<file path="src/rtl/fifo_arb_pkg.sv">
// Shared types and defaults for the FIFO write-port arbiter.
package fifo_arb_pkg;

  typedef enum logic {
    IDLE   = 1'b0,
    LOCKED = 1'b1
  } arb_state_t;

  localparam int N_REQ_DEF  = 4;
  localparam int DATA_W_DEF = 8;

  // Increment an index modulo n (n need not be a power of two).
  function automatic int wrap_inc(input int v, input int n);
    return (v + 1 >= n) ? 0 : v + 1;
  endfunction

endpackage

</file>
<file path="src/rtl/rr_picker.sv">
// Combinational round-robin search: first set bit of req at or above ptr,
// wrapping from N_REQ-1 back to 0.
module rr_picker
  import fifo_arb_pkg::*;
#(
  parameter int N_REQ = N_REQ_DEF,
  parameter int ID_W  = $clog2(N_REQ)
) (
  input  logic [N_REQ-1:0] req,
  input  logic [ID_W-1:0]  ptr,
  output logic             found,
  output logic [ID_W-1:0]  idx
);

  // Walk offsets 0..N_REQ-1 from ptr; the smallest offset with req set wins.
  always_comb begin
    found = 1'b0;
    idx   = '0;
    for (int k = 0; k < N_REQ; k++) begin
      int j;
      j = int'(ptr) + k;
      if (j >= N_REQ) j = j - N_REQ;
      if (!found && req[j]) begin
        found = 1'b1;
        idx   = ID_W'(j);
      end
    end
  end

endmodule

</file>
<file path="src/rtl/fifo_wr_arbiter.sv">
// Packet-locked round-robin arbiter in front of a FIFO write port.
// Handshake: a beat moves when the grantee's req_valid and req_ready are both
// high in the same cycle; req_ready is only ever high for the locked grantee
// and only while the FIFO is not full. Valid may drop mid-packet; the lock
// is held until the beat carrying req_last transfers.
module fifo_wr_arbiter
  import fifo_arb_pkg::*;
#(
  parameter  int N_REQ  = N_REQ_DEF,
  parameter  int DATA_W = DATA_W_DEF,
  localparam int ID_W   = $clog2(N_REQ)
) (
  input  logic                      clk,
  input  logic                      rst,
  input  logic [N_REQ-1:0]          req_valid,
  input  logic [N_REQ*DATA_W-1:0]   req_data,
  input  logic [N_REQ-1:0]          req_last,
  output logic [N_REQ-1:0]          req_ready,
  input  logic                      fifo_full,
  output logic                      fifo_wr_en,
  output logic [DATA_W-1:0]         fifo_wr_data,
  output logic [ID_W-1:0]           grant_id,
  output logic                      busy
);

  arb_state_t      state_q, state_d;
  logic [ID_W-1:0] rr_ptr_q, rr_ptr_d;
  logic [ID_W-1:0] grant_id_q, grant_id_d;
  logic            pick_found;
  logic [ID_W-1:0] pick_idx;
  logic            xfer;

  rr_picker #(
    .N_REQ (N_REQ),
    .ID_W  (ID_W)
  ) u_picker (
    .req   (req_valid),
    .ptr   (rr_ptr_q),
    .found (pick_found),
    .idx   (pick_idx)
  );

  // State, round-robin pointer and grant registers; async clear.
  always_ff @(posedge clk or posedge rst) begin
    if (rst) begin
      state_q    <= IDLE;
      rr_ptr_q   <= '0;
      grant_id_q <= '0;
    end else begin
      state_q    <= state_d;
      rr_ptr_q   <= rr_ptr_d;
      grant_id_q <= grant_id_d;
    end
  end

  // Next state: arbitrate in IDLE, release the lock on the last beat.
  always_comb begin
    state_d    = state_q;
    rr_ptr_d   = rr_ptr_q;
    grant_id_d = grant_id_q;
    case (state_q)
      IDLE: begin
        if (pick_found) begin
          grant_id_d = pick_idx;
          state_d    = LOCKED;
        end
      end
      LOCKED: begin
        if (xfer && req_last[grant_id_q]) begin
          rr_ptr_d = ID_W'(wrap_inc(int'(grant_id_q), N_REQ));
          state_d  = IDLE;
        end
      end
      default: state_d = IDLE;
    endcase
  end

  // Outputs: route the grantee straight through to the FIFO write port.
  always_comb begin
    req_ready    = '0;
    xfer         = 1'b0;
    fifo_wr_data = req_data[grant_id_q*DATA_W +: DATA_W];
    busy         = (state_q == LOCKED);
    if (state_q == LOCKED) begin
      req_ready[grant_id_q] = !fifo_full;
      xfer                  = req_valid[grant_id_q] && !fifo_full;
    end
  end

  assign fifo_wr_en = xfer;
  assign grant_id   = grant_id_q;

endmodule
</file>
<file path="config.mk">
export PLATFORM = asap7
export DESIGN_NAME = fifo_wr_arbiter
export DESIGN_NICKNAME = d
export VERILOG_FILES = /design/src/rtl/fifo_arb_pkg.sv /design/src/rtl/rr_picker.sv /design/src/rtl/fifo_wr_arbiter.sv
export SDC_FILE = /design/constraint.sdc
export NUM_CORES = 1
export LEC_CHECK = 0
export BUFFER_PORTS_ARGS = -buffer_cell BUFx2_ASAP7_75t_R
export CAP_MARGIN = 20
export CORE_MARGIN = 2
export CORE_UTILIZATION = 40
export CORNER = BC
export DETAILED_ROUTE_END_ITERATION = 8
export PLACE_DENSITY_LB_ADDON = 0.1
export REMOVE_ABC_BUFFERS = 1
export SLEW_MARGIN = 40
export SYNTH_ARGS = -nofsm -noshare
export SYNTH_HDL_FRONTEND = slang
export SYNTH_SLANG_ARGS = --single-unit
export TNS_END_PERCENT = 5
</file>
<file path="constraint.sdc">
# times in ps, capacitances in fF
create_clock -name clk -period 364 [get_ports clk]
set_clock_uncertainty 15 [all_clocks]
set_input_delay 72.8 -clock clk [delete_from_list [all_inputs] [get_ports clk]]
set_output_delay 72.8 -clock clk [all_outputs]
set_load 1 [all_outputs]
</file>
Word-level counts from Yosys, hierarchy flattened. Index checks and enable logic that the tools add are counted.

Output and inout bits: 16. Input bits: 43. Bits in registers: 5. Logic and storage cells: 73.

Shift operators: 1. Muxes and demuxes: 36. $lt $le $gt $ge: 11. Bitwise operators: 2. Reduce and logical (&&, ||, !) cells: 12. Add/sub/neg operators: 8.

Operators by type and width (count): 32-bit by 4-bit less-than comparator with 1-bit output, second input constant (4); 32-bit two-way mux (4); 32-bit by 4-bit >= comparator with 1-bit output, second input constant (3); 32-bit by 4-bit subtractor with 32-bit output, second input constant (3); 32-bit by 6-bit indexed part select with 8-bit output (1); 1-bit two-way mux (18); 1-bit binary-select mux with 2-bit select (6); 2-bit two-way mux (5); 2-bit by 1-bit adder with 3-bit output, second input constant (2); 2-bit by 2-bit adder with 3-bit output, second input constant (2); 1-bit logical AND (6); 4-bit AND (1); 1-bit logical NOT (4); 4-bit two-way mux (1); 2-bit AND reduction (2); 2-bit by 3-bit subtractor with 4-bit output, second input constant (1); 2-bit by 3-bit >= comparator with 1-bit output, second input constant (1); 3-bit >= comparator, second input constant (1); 2-bit by 3-bit less-than comparator with 1-bit output, second input constant (1); 1-bit demux with 2-bit select (1); 2-bit by 1-bit >= comparator with 1-bit output, second input constant (1); 1-bit one-hot mux with 2 select lines (1); 1-bit NOT (1).

Longest topological paths before layout. Gate-level depths: netlist of run 1.

Word-level depth: 17. Gate-level depth with buffers: 6.

By module. A second synthesis of run 1 with hierarchy kept.

Cell total of the unflattened synthesis: 112. Area, all modules: 11.343 µm².

Modules (own cells, without submodules): fifo_wr_arbiter (area each 9.944 µm², seq. area each 1.895 µm², instances 1, cells an instance 97); rr_picker (area each 1.400 µm², seq. area each 0.000 µm², instances 1, cells an instance 15).

Worst setup path before layout of run 1. Ideal clock, no wire load.

Path kind: flip-flop to output port. Start: register grant_id_q[0] (netlist: grant_id[0]). End: output fifo_wr_data[0]. Stages on the path, launching flop included: 7. Arrival time: 141.2 ps. Slack: 135.0 ps. Cells stage by stage: DFFASRHQNx1 -> BUFx6f -> INVx2 -> BUFx2 -> BUFx3 -> AO21x1 -> OA21x2.

Word-level cells in the longest chain between the ends: 1.

Ends and longest elaborated chain: start: declaration (line fifo_wr_arbiter.sv:28) `logic [ID_W-1:0] grant_id_q, grant_id_d;`; start signal: assignment (line fifo_wr_arbiter.sv:52) `grant_id_q <= grant_id_d;`; 32-bit by 6-bit indexed part select with 8-bit output (line fifo_wr_arbiter.sv:82) `fifo_wr_data = req_data[grant_id_q*DATA_W +: DATA_W];`; end: declaration (line fifo_wr_arbiter.sv:21) `output logic [DATA_W-1:0] fifo_wr_data,`.

Every way passes these cells.

Worst setup path in the final report of run 1.
Start: register grant_id_q[0] (netlist: grant_id[0]). End: output fifo_wr_en.

Word-level cells in the longest chain between the ends: 4.

Ends and longest elaborated chain: 1-bit binary-select mux with 2-bit select (line fifo_wr_arbiter.sv:86) `xfer = req_valid[grant_id_q] && !fifo_full;`; 1-bit two-way mux (implied by the code) (line fifo_wr_arbiter.sv:86); 1-bit logical AND (line fifo_wr_arbiter.sv:86); 1-bit two-way mux (line fifo_wr_arbiter.sv:84) `if (state_q == LOCKED) begin`; end: declaration (line fifo_wr_arbiter.sv:20) `output logic fifo_wr_en,`.

Every way passes these cells. The select of a mux whose other input is x is not followed.

==> results of run 1 <==
## registers in the layout, summed over array words and instances (netlist names)
| register | count |
|---|---|
| grant_id | 2 |
| rr_ptr_q | 2 |
| busy | 1 |
## power by group
group	switching (µW)	internal, µW	total, µW
Combinational	95.9	156	252
Sequential	28.7	35.4	64.1
Clock	7.90	14.4	22.3
## cell families (layout without fill, tap and decap cells)
kind of cell	after synthesis	in the layout	synth area share [%]
compound gates	42	42	35.8
xor+xnor	1	1	1.35
buf+inv	20	75	10.2
flops	5	5	16.0
other cells	1	5	0.369
simple gates	47	47	36.3
## worst register-to-register path, stage by stage, from the launching register on
cell and delay (ps):
DFFASRHQNx1 74, INVx2 48, AOI21x1 19, OR5x1 43, NAND2x1 17, AO21x2 18
## area by class of cell
cell class / count / area share, %
Inverter: 12 / 3.16
Multi-Input combinational cell: 90 / 51.0
Tap cell: 38 / 6.49
Sequential cell: 5 / 11.1
Clock buffer: 4 / 1.71
Tie cell: 5 / 1.28
Timing Repair Buffer: 59 / 25.3
## placed cells by master, fill, tap and decap left out, types with 2 or more instances in the layout
| master | instances |
|---|---|
| TIEHIx1 | 5 |
| AND2x2 | 18 |
| OR5x1 | 2 |
| OR3x1 | 3 |
| AND2x4 | 2 |
| OA21x2 | 10 |
| BUFx2 | 62 |
| AO21x1 | 20 |
| OR2x2 | 10 |
| INVx1 | 11 |
| DFFASRHQNx1 | 5 |
| NAND2x1 | 4 |
| OA211x2 | 3 |
| AO21x2 | 2 |
| AND3x1 | 6 |
| AOI21x1 | 3 |
## worst paths after layout
| check | slack, ps | to | startpoint | cells past startpoint |
|---|---|---|---|---|
| hold reg to reg | 54 | rr_ptr_q[0] | rr_ptr_q[0] | 3 |
| setup / recovery | 58 | fifo_wr_en | grant_id[0] | 6 |
| hold / removal | 35 | busy | rst | 2 |
| min in group clk | 54 | rr_ptr_q[0] | rr_ptr_q[0] | 3 |
| setup reg to reg | 118 | rr_ptr_q[0] | grant_id[0] | 5 |
| max in group asynchronous | 289 | grant_id[0] | rst | 2 |
## metal layers
| layer | vias up | part of all wire [%] | track usage, % | wire (µm) |
|---|---|---|---|---|
| M6 | 0 | 0 | 0 | 0 |
| M1 | 506 | - | - | - |
| M3 | 79 | 48 | 9.82 | 170 |
| M7 | - | 0 | 0 | 0 |
| M4 | 39 | 7.6 | 1.60 | 27 |
| M5 | 0 | 12 | 3.65 | 42 |
| M2 | 609 | 33 | 8.76 | 116 |
## through the flow
step	setup WS (ps)	hold slack, ps
2_1_floorplan	83.8	48.9
3_3_place_gp	88.4	54.8
3_5_place_dp	85.7	54.5
4_1_cts	57.5	34.8
5_1_grt	47.4	35.5
6_report	57.5	34.9
==> reports/qor.txt, run 1 <==
fin crit period: 306 ps
Crit path max-delay family: flip-flops
Max-cap violations: 0
worst skew pair latency: 26 ps
Post-synth top flop: DFFASRHQNx1
grt total ovfl: 0
kind of critical path: reg -> out
Slew @ Worst Pin: 91.0 ps
total negative slack: 0 ps
Power Dens Cells: 19800 mW/mm²
ys async rst share: 100%
CP Max Fanout: 17
maximum vdd drop: 9.01 mV
CP endpoint kind: output port
Synth area leaders: DFFASRHQNx1 (16%), AO21x1 (15%), AND2x2 (13%), OA21x2 (8.6%), OR2x2 (7.4%)
Final Power: 338 µW
Layout fillers: 193
Non-Filler Instances: 213
die footprint: 89.2 µm²
Final Max Tran Viols: 0
Post-Synthesis Cell Area: 11.9 µm²
Mapped Cells: 116
htree depth: 1
Avg Vias per Cell: 5.79
vias in the first global route: 1235
Core Footprint: 27.4 µm²
die height: 9.44 µm
Hold/Removal Path Class: in -> async
Starting Density: 43.2%
cts bufs inserted: 3
Max clock buf depth: 2
ratio of cells with drive above 1 in the final layout: 62.9%
drt wl/cell: 1.67 µm
post_cts resized: 0
Post-CTS Repair Setup Buffers: 0
1st-iter DRT viols: 38
slowest cell on the critical path: DFFASRHQNx1
post-synthesis sequential area ratio: 16.0%
status: finished, final reports clean
CTS root buffer: BUFx2
final critical-path share of the clock period: 84.2%
multi-input logic area: 8.70 µm²
FF+latch count, synth: 5
Rows: 19
critical path data arrival time: 219 ps
Die W: 9.44 µm
total wire length: 356 µm
Total GRT Usage: 4.87%
crit-path cells: BUFx3, OA21x2, AND2x2, INVx1, OA211x2, BUFx2
FF/Latch Area: 1.90 µm²
Worst-path clk slew: 9 ps
Finished Core Util: 62.3%
Crit path largest cell delay: 75 ps
Synth top area share: 16.0%
RSZ-0062 raised after global routing: false
post-cts hold buffer count: 0
Post-DP HPWL: 317 µm
Worst slew margin: 71.6%
most instantiated cells after synthesis: AO21x1 (20), AND2x2 (18), INVx1 (11)
largest net degree at the start of global routing: 22
I/O pins: 59
Max Freq: 3260 MHz
count of final setup violators: 0
area growth from synthesis to layout: 44.0%
yosys warns: 1
most common cell in the netlist: AO21x1
final antenna-violating net count: 0
Port Buf Inserts: 58
Placed Cells: 209
WP data required: 276 ps
routability cong.: 0.500
# clock sinks: 5
endpoints failing hold: 0
Mean Syn Cell Area: 0.102 µm²
first-pass GRT wire length: 572 µm
design area: 17.1 µm²
DR vias: 1233
CTS tree: built
# DRC: 0
startpoint types: register
post-synthesis cell type count: 26
1st-pass router iterations: 2
Leak: 0.0104 µW
dpl cell area: 16.8 µm²
diode count: 0
CP Buf/Inv Count: 3
fin nets: 219
Yosys top cell by area: DFFASRHQNx1
Power figures use the tool's default switching activity.
==> run 2: changes to the inputs <==
--- a/config.mk
+++ b/config.mk
@@ -5,6 +5,7 @@
 export SDC_FILE = /design/constraint.sdc
 export NUM_CORES = 1
 export LEC_CHECK = 0
+export ABC_AREA = 1
 export BUFFER_PORTS_ARGS = -buffer_cell BUFx2_ASAP7_75t_R
 export CAP_MARGIN = 20
 export CORE_MARGIN = 2
==> constraint.sdc (replaced) <==
# times in ps, capacitances in fF
create_clock -name clk -period 310 [get_ports clk]
set_clock_uncertainty 15 [all_clocks]
set_input_delay 62 -clock clk [delete_from_list [all_inputs] [get_ports clk]]
set_output_delay 62 -clock clk [all_outputs]
set_load 1 [all_outputs]
==> run 2 against run 1 <==
Hold slack worse by 12 ps. Via count is 0.32% lower. Cell count is 0.47% higher. Combinational power is 50% higher. Power is 40% higher. Global-route usage is 0.20 points lower. Critical path type unchanged. Critical endpoint unchanged. Largest power group unchanged. Highest routed layer unchanged.
==> reports/qor.txt, run 2 <==
multi-input logic area: 9.68 µm² (was 8.70 µm²)
htree depth: 1 (unchanged)
post-cts hold buffer count: 0 (unchanged)
1st-pass router iterations: 2 (unchanged)
cts bufs inserted: 3 (unchanged)
ys async rst share: 100% (unchanged)
1st-iter DRT viols: 17 (was 38)
hold slack: 23.1 ps (was 34.9 ps)
crit-path cells: INVx3, NOR2x1, AOI22x1, AOI21x1, BUFx2 (was BUFx3, OA21x2, AND2x2, INVx1, OA211x2, BUFx2)
post-synthesis sequential area ratio: 14.8% (was 16.0%)
post-synthesis cell type count: 24 (was 26)
Post-CTS Repair Setup Buffers: 0 (unchanged)
critical path data arrival time: 193 ps (was 219 ps)
Leak: 0.00947 µW (was 0.0104 µW)
Max Freq: 3710 MHz
CP endpoint kind: output port (unchanged)
count of final setup violators: 0 (unchanged)
CTS root buffer: BUFx2 (unchanged)
commonest cells after routing, fill and taps aside: BUFx2 (62), NOR2x1 (21), NAND2x1 (14), OAI21x1 (14), INVx1 (10) (was BUFx2 (62), AO21x1 (20), AND2x2 (18), INVx1 (11))
final antenna-violating net count: 0 (unchanged)
slowest cell on the critical path: DFFASRHQNx1 (unchanged)
Rows: 20 (was 19)
commonest non-fill, non-tap cell in the layout: BUFx2 (unchanged)
design area: 18.2 µm² (was 17.1 µm²)
xor/xnor cell area share of the yosys netlist: 2.51% (was 1.35%)
Crit path largest cell delay: 63 ps (was 75 ps)
# clock sinks: 5 (unchanged)
Simple-Gate Fraction of Synth Area: 35.4% (was 36.3%)
kind of critical path: reg -> out (unchanged)
FF+latch count, synth: 5 (unchanged)
Post-synth top flop: DFFASRHQNx1 (unchanged)
Core Footprint: 30.0 µm² (was 27.4 µm²)
combinational family with the most area after synthesis: compound AO/OA/AOI/OAI gates (was simple AND/OR/NAND/NOR gates)
Hold/Removal Path Class: in -> async (unchanged)
dpl cell area: 17.9 µm² (was 16.8 µm²)
die height: 9.65 µm (was 9.44 µm)
yosys warns: 1 (unchanged)
diode count: 0 (unchanged)
final critical-path share of the clock period: 87.0%
Yosys top cell by area: DFFASRHQNx1 (unchanged)
most instantiated cells after synthesis: NOR2x1 (21), NAND2x1 (14), OAI21x1 (14) (was AO21x1 (20), AND2x2 (18), INVx1 (11))
CP Max Fanout: 12 (was 17)
# DRC: 0 (unchanged)
worst setup margin: 40.2 ps (was 57.5 ps)
grt total ovfl: 0 (unchanged)
die footprint: 93.1 µm² (was 89.2 µm²)
complex-gate fraction of the synthesized area: 37.9% (was 35.8%)
pre-CTS setup slack: 69.8 ps (was 85.7 ps)
drt wl/cell: 1.70 µm (was 1.67 µm)
Total GRT Usage: 4.67% (was 4.87%)
Port Buf Inserts: 58 (unchanged)
Power Dens Cells: 26000 mW/mm² (was 19800 mW/mm²)
Post-DP HPWL: 336 µm (was 317 µm)
Worst slew margin: 79.4% (was 71.6%)
fin nets: 218 (was 219)
I/O pins: 59 (unchanged)
largest net degree at the start of global routing: 13 (was 22)
most common cell in the netlist: NOR2x1 (was AO21x1)
total wire length: 363 µm (was 356 µm)
first-pass GRT wire length: 562 µm (was 572 µm)
Post-Synthesis Cell Area: 12.8 µm² (was 11.9 µm²)
WP data required: 233 ps (was 276 ps)
Adder-Cell Fraction of Synth Area: 0% (unchanged)
fin crit period: 270 ps
Worst-path clk slew: 9 ps (about the same)
maximum vdd drop: 10.5 mV (was 9.01 mV)
ratio of cells with drive above 1 in the final layout: 42.5% (was 62.9%)
CTS tree: built (unchanged)
Synth top area share: 14.8% (was 16.0%)
Mapped Cells: 112 (was 116)
DR vias: 1229 (was 1233)
routability cong.: 0.487 (was 0.500)
Final Max Tran Viols: 0 (unchanged)
Starting Density: 42.5% (was 43.2%)
vias in the first global route: 1199 (was 1235)
status: finished, final reports clean (unchanged)
startpoint types: register (unchanged)
Mean Syn Cell Area: 0.114 µm² (was 0.102 µm²)
Die W: 9.65 µm (was 9.44 µm)
post_cts resized: 0 (unchanged)
Max clock buf depth: 2 (unchanged)
endpoints failing hold: 0 (unchanged)
total negative slack: 0 ps (unchanged)
Max-cap violations: 0 (unchanged)
Synth area leaders: DFFASRHQNx1 (15%), NOR2x1 (14%), OAI21x1 (13%), NAND2x1 (9.6%), AO221x1 (9.1%) (was DFFASRHQNx1 (16%), AO21x1 (15%), AND2x2 (13%), OA21x2 (8.6%), OR2x2 (7.4%))
area growth from synthesis to layout: 42.6% (was 44.0%)
Layout fillers: 195 (was 193)
RSZ-0062 raised after global routing: false (unchanged)
FF/Latch Area: 1.90 µm² (unchanged)
Slew @ Worst Pin: 66.0 ps (was 91.0 ps)
Avg Vias per Cell: 5.74 (was 5.79)
worst skew pair latency: 26 ps (about the same)
[run 2: cell types whose count changed after synthesis, moves of 8 or more]
cell / change
AND2x2: -16
AO21x1: -19
AO221x1: +8
NAND2x1: +10
NOR2x1: +20
OA21x2: -10
OAI21x1: +14
OR2x2: -10
[run 2: power breakdown]
| part | total (µW) | internal [µW] | switching, µW |
|---|---|---|---|
| Clock | 27.1 | 16.9 | 10.2 |
| Sequential | 68.3 | 42.1 | 26.2 |
| Combinational | 377 | 166 | 211 |
| Total | 473 | 225 | 248 |
[run 2: worst paths after layout]
kind | start | endpoint | slack (ps) | depth (start not counted)
min reg2reg | busy | busy | 29 | 1
max | grant_id[1] | fifo_wr_en | 40 | 5
max reg2reg | grant_id[1] | busy | 89 | 8
max in group asynchronous | rst | rr_ptr_q[0] | 246 | 2
min in group clk | busy | busy | 29 | 1
min | rst | grant_id[0] | 23 | 2
[run 2: critical path: cells and delay by family (launching register included)]
kind	cells	cell delay [ps]
compound gates	2	41
buf+inv	2	32
flops	1	63
simple gates	1	28
[run 2: layout make-up]
cell class / instances / share of cell area [%]
flip-flops and latches: 5 / 10.4
multi-input cells: 88 / 53.2
clock buffers: 4 / 1.60
tie cells: 5 / 1.20
inverters: 13 / 3.52
well taps: 40 / 6.41
repair buffers: 59 / 23.7
[run 2: per-layer routing]
metal  part of all wire (%)  routed length [µm]  vias to the layer above  GRT usage, %
M2                       33                 118                      600          8.22
M5                       16                  58                        0          3.03
M6                        0                   0                        0             0
M4                      9.9                  36                       39          2.59
M1                        -                   -                      508             -
M3                       41                 150                       82          9.12
M7                        0                   0                        -             0
[run 2: metrics by stage]
stage | cells | power, µW | util (%)
2_1_floorplan | 111 | 362 | -
3_3_place_gp | 210 | 447 | 59.7
3_5_place_dp | 210 | 451 | 59.7
4_1_cts | 214 | 478 | 60.6
5_1_grt | 214 | 497 | 60.6
6_report | 214 | 473 | 60.6
[run 2: cell families after synthesis]
kind of cell	count (synthesis)
AO/OA/AOI/OAI	38
XOR/XNOR	2
buffers and inverters	18
flip-flops	5
other	1
AND/OR/NAND/NOR	48
==> run 3: changes to the inputs <==
--- a/config.mk
+++ b/config.mk
@@ -6,12 +6,12 @@
 export NUM_CORES = 1
 export LEC_CHECK = 0
 export ABC_AREA = 1
-export BUFFER_PORTS_ARGS = -buffer_cell BUFx2_ASAP7_75t_R
 export CAP_MARGIN = 20
 export CORE_MARGIN = 2
 export CORE_UTILIZATION = 40
 export CORNER = BC
 export DETAILED_ROUTE_END_ITERATION = 8
+export DONT_BUFFER_PORTS = 1
 export PLACE_DENSITY_LB_ADDON = 0.1
 export REMOVE_ABC_BUFFERS = 1
 export SLEW_MARGIN = 40
==> run 3 against run 2 <==
Power decreased by 12%. Sequential power up 4.5%. Combinational power shrank 15%. Worst setup slack improved by 16 ps. Fmax increased by 6.1%. Critical path type unchanged. Highest routed layer unchanged.
==> reports/qor.txt, run 3 (synthesis results as in run 2) <==
area growth from synthesis to layout: 9.48% (was 42.6%)
count of final setup violators: 0 (unchanged)
Slew @ Worst Pin: 75.0 ps (was 66.0 ps)
die height: 9.65 µm (unchanged)
FF-to-FF path depth: 7 (was 8)
WP data required: 233 ps (about the same)
fin crit period: 254 ps (was 270 ps)
commonest cells after routing, fill and taps aside: NOR2x1 (21), NAND2x1 (14), OAI21x1 (14), INVx1 (10) (was BUFx2 (62), NOR2x1 (21), NAND2x1 (14), OAI21x1 (14), INVx1 (10))
Final Power: 417 µW (was 473 µW)
top routing layer used: M5 (unchanged)
RR Endpoint: grant_id[1] (was busy)
flop2flop setup slack: 85 ps (was 89 ps)
post-cts hold buffer count: 0 (unchanged)
htree depth: 1 (unchanged)
status: finished, final reports clean (unchanged)
Die W: 9.65 µm (unchanged)
first-pass GRT wire length: 498 µm (was 562 µm)
Avg Vias per Cell: 6.58 (was 5.74)
vias in the first global route: 1019 (was 1199)
Core Footprint: 30.0 µm² (unchanged)
WL M3: 121 µm (was 150 µm)
Rows: 20 (unchanged)
CTS root buffer: BUFx2 (unchanged)
Flop pwr share: 17.1% (was 14.5%)
CTS tree: built (unchanged)
# clock sinks: 5 (unchanged)
largest net degree at the start of global routing: 13 (unchanged)
commonest non-fill, non-tap cell in the layout: NOR2x1 (was BUFx2)
1st-pass router iterations: 2 (unchanged)
I/O pins: 59 (unchanged)
Hold/Removal Path Class: in -> async (unchanged)
total negative slack: 0 ps (unchanged)
post_cts resized: 0 (unchanged)
kind of critical path: reg -> out (unchanged)
WL M4: 46 µm (was 36 µm)
Gate power share: 76.4% (was 79.8%)
clock power share: 6.5% (was 5.7%)
diode count: 0 (unchanged)
Starting Density: 42.5% (unchanged)
sw frac: 55.9% (was 52.4%)
Max-cap violations: 0 (unchanged)
CP Max Fanout: 12 (unchanged)
Total GRT Usage: 4.22% (was 4.67%)
Power Dens Cells: 29800 mW/mm² (was 26000 mW/mm²)
Max clock buf depth: 2 (unchanged)
endpoints failing hold: 0 (unchanged)
final critical-path share of the clock period: 82.0% (was 87.0%)
final antenna-violating net count: 0 (unchanged)
startpoint types: register (unchanged)
Max Freq: 3930 MHz (was 3710 MHz)
maximum vdd drop: 11.4 mV (was 10.5 mV)
RSZ-0062 raised after global routing: false (unchanged)
fin nets: 160 (was 218)
# DRC: 0 (unchanged)
Worst slew margin: 76.6% (was 79.4%)
total wire length: 333 µm (was 363 µm)
r2r startpoint: rr_ptr_q[0] (was grant_id[1])
critical path data arrival time: 177 ps (was 193 ps)
CP endpoint kind: output port (unchanged)
Final Max Tran Viols: 0 (unchanged)
routability cong.: 0.484 (was 0.487)
Port Buf Inserts: 0 (was 58)
Leak: 0.00686 µW (was 0.00947 µW)
DR vias: 1026 (was 1229)
grt total ovfl: 0 (unchanged)
Int Pwr: 184 µW (was 225 µW)
drt wl/cell: 2.13 µm (was 1.70 µm)
Layout fillers: 183 (was 195)
1st-iter DRT viols: 12 (was 17)
die footprint: 93.1 µm² (unchanged)
Post-CTS Repair Setup Buffers: 0 (unchanged)
Post-DP HPWL: 305 µm (was 336 µm)
Worst-path clk slew: 9 ps (about the same)
ratio of cells with drive above 1 in the final layout: 13.8% (was 42.5%)
worst skew pair latency: 26 ps (about the same)
P_sw: 233 µW (was 248 µW)
DRT M2 WL: 98 µm (was 118 µm)
cts bufs inserted: 3 (unchanged)
run 3: cell count changes in the layout (fill, tap and decap cells not counted), sizes merged:
cell / previous run / this run
BUF: 63 / 5
run 3: how the worst max path moves through the flow:
stage | start | to
finish | grant_id[0] | fifo_wr_data[5]
floorplan | rr_ptr_q[0] | grant_id[1]
detailed placement | grant_id[0] | fifo_wr_data[1]
global placement | grant_id[0] | fifo_wr_data[5]
global route | grant_id[0] | fifo_wr_data[5]
CTS | grant_id[0] | fifo_wr_data[1]
run 3: power by group through the flow:
stage | clock, µW | sequential (µW) | combinational, µW
final | 27.1 | 71.4 | 319
after global routing | 28.6 | 73.4 | 339
after CTS | 27.5 | 71.7 | 325
after detailed placement | 0 | 72.1 | 325
after global placement | 0 | 71.9 | 321
after floorplan | 0 | 74.2 | 288
run 3: final cells by class:
cell class / instances / area (µm²) / area share, %
Clock buffer: 4 / 0.292 / 2.09
Inverter: 13 / 0.642 / 4.59
Multi-Input combinational cell: 88 / 9.68 / 69.2
Sequential cell: 5 / 1.90 / 13.6
Tap cell: 40 / 1.17 / 8.34
Tie cell: 5 / 0.219 / 1.56
Timing Repair Buffer: 1 / 0.0875 / 0.626
run 3: metrics by stage:
stage               instance area [µm²]  hold slack, ps  utilization, %  std cells  setup WS, ps
global route                       14.0            11.9            46.6        156          47.3
finish                             14.0            12.5            46.6        156          55.7
global placement                   13.7            29.5            45.6        152          84.7
CTS                                14.0            12.2            46.6        156          53.9
floorplan                          12.4            25.9               -        111          81.9
detailed placement                 13.7            28.6            45.6        152          83.5
run 3: worst max-delay path: stages, from the launching register on:
cell and delay (ps):
DFFASRHQNx1 59, INVx3 19, NOR2x2 20, AO22x1 27, AO221x1 24
run 3: routing by layer:
metal,track usage [%],up-vias
M7,0,-
M6,0,0
M5,3.58,0
M4,3.26,45
M3,6.96,82
M2,7.37,507
M1,-,392
